--- src/rtl/asterix_pkg.sv ---
// Shared constants and types for the scanline-to-UART packet path.
package asterix_pkg;

    localparam int         SL_BITS   = 160;
    localparam int         NUM_LINES = 68;
    localparam logic [7:0] SYNC_BYTE = 8'hA5;

    // Data bytes carried by one packet.
    localparam int         SL_BYTES  = SL_BITS / 8;

    // Packet sequencer states, in byte order on the wire.
    typedef enum logic [2:0] {
        S_IDLE,
        S_SYNC,
        S_LINE,
        S_DATA,
        S_CSUM
    } seq_state_e;

endpackage

--- src/rtl/scanline_packet_sequencer.sv ---
// Pops one scanline from a show-ahead FIFO and streams it to the UART as
// SYNC, line index, SL_BITS/8 data bytes (MSB first) and an XOR checksum
// over the line and data bytes. Also tracks line and frame position.
module scanline_packet_sequencer #(
    parameter int         SL_BITS   = asterix_pkg::SL_BITS,
    parameter int         NUM_LINES = asterix_pkg::NUM_LINES,
    parameter logic [7:0] SYNC_BYTE = asterix_pkg::SYNC_BYTE
) (
    input  logic               clk,
    input  logic               reset,
    input  logic               enable,
    input  logic               fifo_empty,
    input  logic [SL_BITS-1:0] fifo_q,
    output logic               fifo_ack,
    output logic [7:0]         tx_data,
    output logic               tx_valid,
    input  logic               tx_ready,
    output logic [7:0]         line_idx,
    output logic [7:0]         frame_cnt,
    output logic               pkt_done
);
    import asterix_pkg::*;

    localparam int               N_BYTES   = SL_BITS / 8;
    localparam int               CNT_W     = (N_BYTES > 1) ? $clog2(N_BYTES) : 1;
    localparam logic [CNT_W-1:0] LAST_BYTE = CNT_W'(N_BYTES - 1);
    localparam logic [7:0]       LAST_LINE = 8'(NUM_LINES - 1);

    seq_state_e         state_q;
    logic [SL_BITS-1:0] shreg_q;
    logic [CNT_W-1:0]   cnt_q;
    logic [7:0]         csum_q;
    logic [7:0]         tx_data_q;
    logic               tx_valid_q;
    logic [7:0]         line_idx_q;
    logic [7:0]         frame_cnt_q;
    logic               pkt_done_q;
    logic               armed_q;
    logic               start;
    logic               accept;

    // Pop only from IDLE, never during or right out of reset, and never in the
    // pkt_done cycle, which guarantees one idle cycle between packets.
    // NOTE: plain continuous assigns are fully specified, so no latch can appear.
    assign start  = armed_q && (state_q == S_IDLE) && !pkt_done_q && enable && !fifo_empty;
    assign accept = tx_valid_q && tx_ready;

    // fifo_ack is the FIFO rdreq: high in the same cycle the head is latched.
    assign fifo_ack  = start;
    assign tx_data   = tx_data_q;
    assign tx_valid  = tx_valid_q;
    assign line_idx  = line_idx_q;
    assign frame_cnt = frame_cnt_q;
    assign pkt_done  = pkt_done_q;

    // Packet FSM: each byte is loaded onto the registered tx outputs, held
    // until accepted, then the next byte is loaded one cycle later.
    always_ff @(posedge clk or negedge reset) begin
        if (!reset) begin
            state_q     <= S_IDLE;
            // NOTE: the shift register is ordinary flops, not RAM, so it is cleared with the rest.
            shreg_q     <= '0;
            cnt_q       <= '0;
            csum_q      <= 8'h00;
            tx_data_q   <= 8'h00;
            tx_valid_q  <= 1'b0;
            line_idx_q  <= 8'h00;
            frame_cnt_q <= 8'h00;
            pkt_done_q  <= 1'b0;
            armed_q     <= 1'b0;
        end else begin
            // NOTE: non-blocking assignments so every branch sees start-of-cycle values.
            armed_q    <= 1'b1;
            pkt_done_q <= 1'b0;
            case (state_q)
                S_IDLE: begin
                    if (start) begin
                        shreg_q    <= fifo_q;
                        tx_data_q  <= SYNC_BYTE;
                        tx_valid_q <= 1'b1;
                        state_q    <= S_SYNC;
                    end
                end
                S_SYNC: begin
                    if (accept) begin
                        tx_valid_q <= 1'b0;
                        state_q    <= S_LINE;
                    end
                end
                S_LINE: begin
                    if (!tx_valid_q) begin
                        tx_data_q  <= line_idx_q;
                        csum_q     <= line_idx_q;
                        tx_valid_q <= 1'b1;
                    end else if (accept) begin
                        tx_valid_q <= 1'b0;
                        cnt_q      <= '0;
                        state_q    <= S_DATA;
                    end
                end
                S_DATA: begin
                    if (!tx_valid_q) begin
                        tx_data_q  <= shreg_q[SL_BITS-1 -: 8];
                        tx_valid_q <= 1'b1;
                    end else if (accept) begin
                        tx_valid_q <= 1'b0;
                        csum_q     <= csum_q ^ tx_data_q;
                        shreg_q    <= shreg_q << 8;
                        cnt_q      <= cnt_q + 1'b1;
                        if (cnt_q == LAST_BYTE) begin
                            state_q <= S_CSUM;
                        end
                    end
                end
                S_CSUM: begin
                    if (!tx_valid_q) begin
                        tx_data_q  <= csum_q;
                        tx_valid_q <= 1'b1;
                    end else if (accept) begin
                        tx_valid_q <= 1'b0;
                        pkt_done_q <= 1'b1;
                        if (line_idx_q == LAST_LINE) begin
                            line_idx_q  <= 8'h00;
                            frame_cnt_q <= frame_cnt_q + 8'h01;
                        end else begin
                            line_idx_q  <= line_idx_q + 8'h01;
                        end
                        state_q    <= S_IDLE;
                    end
                end
                default: begin
                    tx_valid_q <= 1'b0;
                    state_q    <= S_IDLE;
                end
            endcase
        end
    end

endmodule

--- config.mk ---
export PLATFORM = ihp-sg13g2
export DESIGN_NAME = scanline_packet_sequencer
export DESIGN_NICKNAME = d
export VERILOG_FILES = /design/src/rtl/asterix_pkg.sv /design/src/rtl/scanline_packet_sequencer.sv
export SDC_FILE = /design/constraint.sdc
export NUM_CORES = 1
export LEC_CHECK = 0
export ABC_AREA = 1
export BUFFER_PORTS_ARGS = -buffer_cell sg13g2_buf_1
export CAP_MARGIN = 20
export CORE_MARGIN = 20
export CORE_UTILIZATION = 35
export DETAILED_ROUTE_END_ITERATION = 10
export GPL_ROUTABILITY_DRIVEN = 0
export HOLD_SLACK_MARGIN = 0.1
export SYNTH_ARGS = -nofsm -noshare
export SYNTH_HDL_FRONTEND = slang
export SYNTH_SLANG_ARGS = --single-unit
--- constraint.sdc ---
create_clock -name clk -period 2.4 [get_ports clk]
set_clock_uncertainty 0.15 [all_clocks]
set_input_delay 0.12 -clock clk [delete_from_list [all_inputs] [get_ports clk]]
set_output_delay 0.12 -clock clk [all_outputs]
set_load 0.02 [all_outputs]
==> summary.txt, run 1 <==
Setup path
  • Critical path start-end classification: reg -> reg
  • Depth of the most critical reg-to-reg path: 10
  • Req. time, crit path: 2.42 ns
  • Maximum fanout along the worst path: 8
  • Destination of the critical timing path: shreg_q[157]
  • Capture point of the worst reg-to-reg path: shreg_q[157]
  • Kind of end point of the critical path: flop
  • WP data arrival: 1.79 ns
  • Startpoint types: flop
  • Source of the critical timing path: state_q[1]
  • RR Startpoint: state_q[1]
  • FF-to-FF setup slack: 0.63 ns

CTS
  • CTS hold repair buffers: 163
  • Clock input transition at the sequential cells of the worst setup and hold paths: 0.03 ns
  • Source-to-sink clock delay at the later pin of the worst-skew pair: 0.30 ns
  • Inserted Clock Buffers: 31
  • Number of H-tree levels: 2
  • Post-CTS setup buffer count: 0
  • Sinks on the clock net: 203
  • TritonCTS clock tree: built
  • Root buffer selected by CTS: buf_8
  • Clock Path Buffers: 3
  • PostCTS Resize Cnt: 0

Synthesis
  • Top cell type by total area after synthesis: dfrbpq_1
  • Cell types occupying the most area after synthesis: dfrbpq_1 51%, o21ai_1 8.7%, a21oi_1 7.9%
  • Synthesis Warnings: 1
  • Synth cell types: 27
  • Mapped Avg Cell Area: 14.9 µm²
  • Top-area cell type share of the netlist area: 0.515
  • Number of storage elements in the synthesis netlist: 203
  • Syn Nets: 1,461
  • Number of instances in the synthesized netlist: 1,296
  • Cell Area, Synth: 19,300 µm²
  • Sequential-to-total area share from yosys stat: 0.515

Placement
  • Number of instances in the placed design: 1,565
  • Detail Placement HPWL: 32,500 µm
  • Port Buffers: 191

Routing
  • DRC violations left: 0
  • Routed Metal4 length: 1090 µm
  • Antenna-violating nets left: 0
  • First DRT Iteration DRCs: 437
  • Avg Vias per Cell: 5.50
  • Wire length the detailed router placed on Metal2: 23,300 µm
  • Average detailed-routed wire length per instance: 24.9 µm
  • Vias: 9,693
  • Routed wire length on Metal3: 19,600 µm
  • Drt pass-1 iters: 5
  • Aggregate routed wire length: 43,900 µm

Global routing
  • Vias in the first global route: 10,241
  • Total overflow reported by the global router: 0
  • Antenna violations before repair: 0
  • Global-route usage over all layers: 0.0759
  • Wire length of the first global-routing pass: 68,600 µm
  • Largest net degree at the start of global routing: 9

Die
  • Number of core rows: 61
  • Top Ports: 192
  • Width of the chip: 275 µm
  • Total Die Area: 75,600 µm²
  • Die extent in y: 275 µm
  • Tapcells inserted: 0
  • Starting Density: 0.357
  • Std-Cell Core Area: 54,100 µm²

Layout
  • Fraction of layout instances using a drive strength above 1: 0.0409
  • N_diodes: 0
  • Util after Layout: 0.455
  • Final #Nets: 1,926
  • Area Growth Syn to Fin: 27.3%
  • Non-filler cells, final: 1,762

Power and ir drop
  • IR Drop Worst-Case VDD: 20,300 µV
  • Sequential fraction of design power: 0.527
  • Net switching fraction of the power: 0.260
  • Leakage power figure: 2010 nW
  • Pwr Density: 544 nW/µm²
  • Clock Power Share: 0.217
  • Portion of total power attributed to combinational logic: 0.256
  • Design internal power: 9.91 mW
  • Pwr Total: 13.4 mW
  • Switching component of the power: 3.48 mW

Flow run
  • Number of maximum-capacitance constraint violations: 0

Timing
  • Number of max-fanout violations in the final report: 0
  • Slew Viols, Final: 0
  • Max Clk Rate: 566 MHz
  • Worst Hold Margin: 0.134 ns
  • Total Negative Setup Slacks: 0 ns
  • Tightest Pin Transition: 0.274 ns
  • Final Hold Fails: 0
  • Part of the cycle the worst path needs: 0.736
  • Shortest clock period the worst path allows after layout: 1.77 ns
  • Final count of negative-setup-slack endpoints: 0
  • Unrepaired setup endpoints after global routing: false
  • Worst max-slew margin expressed relative to the limit: 0.891

Status
  • Run status: finished, final reports clean

Hold path
  • Class of the tightest hold or removal check: in -> reg
[registers in the layout, indices dropped and copies added (netlist names), 3 cells and up]
name and count:
cnt_q 5, state_q 3, shreg_q 160, frame_cnt 8, tx_data 8, csum_q 8, line_idx 8
[cells by family (layout without fill, tap and decap cells)]
group / after synthesis / after routing / synth area share
compound gates: 367 / 367 / 0.174
xor+xnor: 9 / 9 / 0.00676
other cells: 1 / 1 / 0.000375
simple gates: 445 / 445 / 0.174
flops: 203 / 203 / 0.515
buf+inv: 271 / 737 / 0.130
[routing by layer]
metal	vias up	GRT usage	part of all wire
Metal1	5193	-	-
Metal2	4359	0.187	0.53
Metal3	141	0.121	0.45
Metal5	-	0	0
Metal4	0	0.00260	0.025
[power groups by stage]
| stage | Combinational [mW] | Clock, mW | Sequential [mW] |
|---|---|---|---|
| after detailed placement | 3.24 | 0 | 7.09 |
| final | 3.43 | 2.91 | 7.05 |
| after global placement | 3.17 | 0 | 7.07 |
| after floorplan | 2.59 | 0 | 7.05 |
| after global routing | 3.91 | 3.06 | 7.14 |
| after CTS | 3.42 | 2.94 | 7.05 |
[placed cells by master, fill, tap and decap left out, types with 2 or more instances in the layout]
cell           count
dlygate4sd3_1    163
nor2_1           191
nand3_1           21
nor4_1             2
a21oi_2            3
xnor2_1            6
nor2b_1            3
nor3_1             3
xor2_1             3
a21oi_1          169
buf_8             11
buf_16            29
dfrbpq_1         203
a22oi_1            9
buf_2             12
buf_1            331
inv_1            188
nor3_2             4
nor2_2             4
nand2_2            5
o21ai_1          186
nand2_1          210
[stage by stage]
stage	instance area, µm²	setup WS, ns
5_1_grt	24600	0.444
6_report	24600	0.633
3_3_place_gp	20500	0.679
3_5_place_dp	20500	0.652
2_1_floorplan	19300	1.18
4_1_cts	24600	0.635
[synthesized netlist by cell type (all sizes together)]
library cell,count
nor4,2
nor2,195
inv,190
xor2,3
nor2b,3
a22oi,9
nor3,7
nand2,215
tiehi,1
nand3,21
nand2b,1
dfrbpq,203
o21ai,186
nand4,1
buf,81
a21oi,172
xnor2,6
[worst min-delay path by stage]
stage	startpoint	cells past startpoint	slack, ns	end
after global placement	frame_cnt[3]	1	0.12	frame_cnt[3]
after detailed placement	frame_cnt[3]	1	0.14	frame_cnt[3]
final	fifo_empty	8	0.13	shreg_q[0]
after CTS	fifo_empty	8	0.12	shreg_q[0]
after global routing	fifo_empty	8	0.15	shreg_q[0]
after floorplan	reset	0	0.07	armed_q
[worst max-delay path, cell delays in order (launching register included)]
cell,delay [ns]
dfrbpq_1,0.27
nand2_1,0.12
nor2_1,0.18
buf_1,0.22
buf_1,0.14
buf_1,0.17
buf_1,0.17
nor2_1,0.05
a21oi_1,0.07
nand2_1,0.06
o21ai_1,0.04
[area by class of cell]
type | instances | area, µm²
clock buffer | 34 | 1430
fill | 3185 | 29500
inverter | 190 | 1040
multi-input combinational | 821 | 6860
sequential | 203 | 9940
tie | 1 | 7.26
timing repair buffer | 513 | 5330
Note: power is estimated with default switching activity, not from simulation.
==> run 2, diff against run 1 <==
==> constraint.sdc (replaced) <==
create_clock -name clk -period 1.5 [get_ports clk]
set_clock_uncertainty 0.15 [all_clocks]
set_input_delay 0.075 -clock clk [delete_from_list [all_inputs] [get_ports clk]]
set_output_delay 0.075 -clock clk [all_outputs]
set_load 0.02 [all_outputs]
==> run 2 against run 1 <==
Compared with the run above: cell count is 2.7% higher; maximum frequency is 24% higher; cell area is 3.7% higher; count of clock-buffer cells in the layout stayed put; clock power is 59% higher; non-clock buffer count is 47 higher; first-iteration DRC count is 20% higher; core utilization is 1.7 points higher; combinational power is 73% higher; routed wire length is 1.8% higher; flip-flop and latch count stayed put; critical path type unchanged; largest cell class unchanged.
==> summary.txt, run 2 (same netlist as run 1, synthesis figures left out) <==
Layout
  • Max reg flops: 160 (unchanged)
  • Leading cell type in the layout, fill and taps excluded: buf_1
  • Commonest cells after routing, fill and taps aside: 301 x buf_1, 208 x nand2_1, 202 x dfrbpq_1
  • Final #Nets: 1,973 (+2.4%)
  • Non-filler cells, final: 1,809 (+2.7%)
  • Register with the most flip-flops: shreg_q
  • Area Growth Syn to Fin: 32.1%
  • Total of fill cells in the finished design: 3,114 (-2.2%)
  • Fraction of layout instances using a drive strength above 1: 0.0840 (+0.0432)
  • Cell area after layout: 25,500 µm² (+3.7%)
  • Util after Layout: 0.472 (+0.0170)
  • N_diodes: 0 (unchanged)

Die
  • Top Ports: 192 (unchanged)
  • Total Die Area: 75,600 µm² (unchanged)
  • Tapcells inserted: 0 (unchanged)
  • Starting Density: 0.357 (unchanged)
  • Number of core rows: 61 (unchanged)
  • Width of the chip: 275 µm (unchanged)
  • Std-Cell Core Area: 54,100 µm² (unchanged)
  • Die extent in y: 275 µm (unchanged)

Routing
  • DRC violations left: 0 (unchanged)
  • Avg Vias per Cell: 5.49 (-0.14%)
  • First DRT Iteration DRCs: 524 (+20%)
  • Wire length the detailed router placed on Metal2: 23,500 µm (+0.99%)
  • Routed Metal4 length: 1670 µm (+53%)
  • Average detailed-routed wire length per instance: 24.7 µm (-0.87%)
  • Drt pass-1 iters: 5 (unchanged)
  • Aggregate routed wire length: 44,700 µm (+1.8%)
  • Top routing layer used: Metal5
  • Antenna-violating nets left: 0 (unchanged)
  • Vias: 9,938 (+2.5%)
  • Routed wire length on Metal3: 19,500 µm (-0.18%)

Power and ir drop
  • Pwr Density: 856 nW/µm² (+57%)
  • Portion of total power attributed to combinational logic: 0.272 (+0.016)
  • Sequential fraction of design power: 0.516 (-0.011)
  • Switching component of the power: 5.61 mW (+61%)
  • Pwr Total: 21.9 mW (+63%)
  • Net switching fraction of the power: 0.257 (-0.00291)
  • Clock Power Share: 0.212 (-0.005)
  • Design internal power: 16.2 mW (+64%)
  • Leakage power figure: 1980 nW (-1.5%)
  • IR Drop Worst-Case VDD: 29,900 µV (+47%)

Timing
  • Tightest Pin Transition: 0.246 ns (-0.0275 ns)
  • Slew Viols, Final: 0 (unchanged)
  • Max Clk Rate: 701 MHz (+24%)
  • Part of the cycle the worst path needs: 0.951 (+0.214)
  • Worst max-slew margin expressed relative to the limit: 0.902 (+0.0110)
  • Shortest clock period the worst path allows after layout: 1.43 ns (-0.341 ns)
  • Final count of negative-setup-slack endpoints: 0 (unchanged)
  • Unrepaired setup endpoints after global routing: true
  • Final Hold Fails: 0 (unchanged)
  • Number of max-fanout violations in the final report: 0 (unchanged)
  • Worst Hold Margin: 0.131 ns (-0.00323 ns)

Setup path
  • Req. time, crit path: 1.52 ns (-0.90 ns)
  • Kind of end point of the critical path: flop
  • Maximum fanout along the worst path: 8 (unchanged)
  • RR Startpoint: state_q[2]
  • FF-to-FF setup slack: 0.07 ns (-0.56 ns)
  • Depth of the most critical reg-to-reg path: 11 (+1)
  • Startpoint types: flop
  • Critical path start-end classification: reg -> reg
  • Max stage delay cell, worst path: dfrbpq_1
  • Buf/Inv on CP: 5 (+1)
  • Crit-path leading delay family: buffers and inverters
  • Capture point of the worst reg-to-reg path: shreg_q[8]
  • WP data arrival: 1.45 ns (-0.34 ns)
  • Largest stage delay, worst path: 0.21 ns (-0.06 ns)
  • Chain of cells forming the critical path: inv_4, nand2_1, nor2_1, buf_2, buf_8, buf_8, buf_2, nor2_1, a21oi_1, nand2_1, o21ai_1

CTS
  • TritonCTS clock tree: built
  • Number of H-tree levels: 2 (unchanged)
  • Sinks on the clock net: 203 (unchanged)
  • Inserted Clock Buffers: 31 (unchanged)
  • Clock Path Buffers: 3 (unchanged)
  • Root buffer selected by CTS: buf_8
  • Source-to-sink clock delay at the later pin of the worst-skew pair: 0.30 ns (about the same)
  • Clock input transition at the sequential cells of the worst setup and hold paths: 0.03 ns (about the same)

Global routing
  • Vias in the first global route: 10,284 (+0.42%)
  • Total overflow reported by the global router: 0 (unchanged)
  • Global-route usage over all layers: 0.0771 (+0.00120)
  • Wire length of the first global-routing pass: 69,600 µm (+1.5%)
  • Antenna violations before repair: 0 (unchanged)
  • Largest net degree at the start of global routing: 9 (unchanged)

Hold path
  • Worst Hold Path Cells: 1 (-7)
  • Worst min-delay path endpoint: frame_cnt[3]
  • Class of the tightest hold or removal check: reg -> reg
  • Startpoint of the lowest-slack hold path: frame_cnt[3]

Placement
  • Cell area after placement: 21,300 µm² (+4.0%)
  • Number of instances in the placed design: 1,609 (+2.8%)
  • Port Buffers: 191 (unchanged)
  • Detail Placement HPWL: 32,800 µm (+0.83%)

Status
  • Run status: finished, final reports clean

Flow run
  • Number of maximum-capacitance constraint violations: 0 (unchanged)
## run 2: cell types whose count changed in the layout (fill, tap and decap cells not counted)
cell and change:
buf_2 +37, buf_1 -30, buf_8 +23, buf_4 +16, nand2_1 -2, nand2_2 +2, dfrbpq_1 -1, dfrbpq_2 +1
dlygate4sd2_1 +1, inv_1 -1, inv_2 +1
## run 2: worst max path at each step
stage | start | slack [ns] | cells after the start | endpoint
2_1_floorplan | tx_valid | 0.28 | 9 | shreg_q[10]
3_3_place_gp | state_q[0] | 0.11 | 10 | shreg_q[74]
3_5_place_dp | pkt_done | 0.005 | 13 | shreg_q[69]
4_1_cts | pkt_done | 0.01 | 9 | fifo_ack
5_1_grt | state_q[2] | -0.007 | 11 | shreg_q[8]
6_report | state_q[2] | 0.07 | 11 | shreg_q[8]
## run 2: layer usage
metal | track usage | vias up
Metal1 | - | 5300
Metal2 | 0.191 | 4426
Metal3 | 0.120 | 210
Metal4 | 0.00474 | 2
Metal5 | 0 | -
## run 2: area by class of cell
| class | instances | area, µm² | area share |
|---|---|---|---|
| flip-flops and latches | 203 | 9950 | 0.390 |
| multi-input cells | 821 | 6870 | 0.269 |
| repair buffers | 560 | 6240 | 0.244 |
| clock buffers | 34 | 1430 | 0.0561 |
| inverters | 190 | 1040 | 0.0409 |
| tie cells | 1 | 7.26 | 0.000284 |
## run 2: power groups by stage
stage	Clock [mW]	Sequential, mW	Combinational, mW
finish	4.64	11.3	5.93
global route	4.89	11.4	6.74
CTS	4.70	11.3	5.89
detailed placement	0	11.3	5.58
global placement	0	11.3	5.46
floorplan	0	11.3	4.15
## run 2: what timing repair did
item                       in CTS  in global routing
resized for setup               5                 11
setup buffers                   0                  2
pin swaps                       0                  2
setup endpoints to repair       8                 43
hold buffers                  164                  0
hold endpoints to repair      174                  0
## run 2: metrics by stage
| stage | TNS, ns | setup slack, ns |
|---|---|---|
| floorplan | 0 | 0.282 |
| global placement | 0 | 0.112 |
| detailed placement | 0 | 0.00544 |
| CTS | 0 | 0.0136 |
| global route | -0.00743 | -0.00743 |
| finish | 0 | 0.0739 |
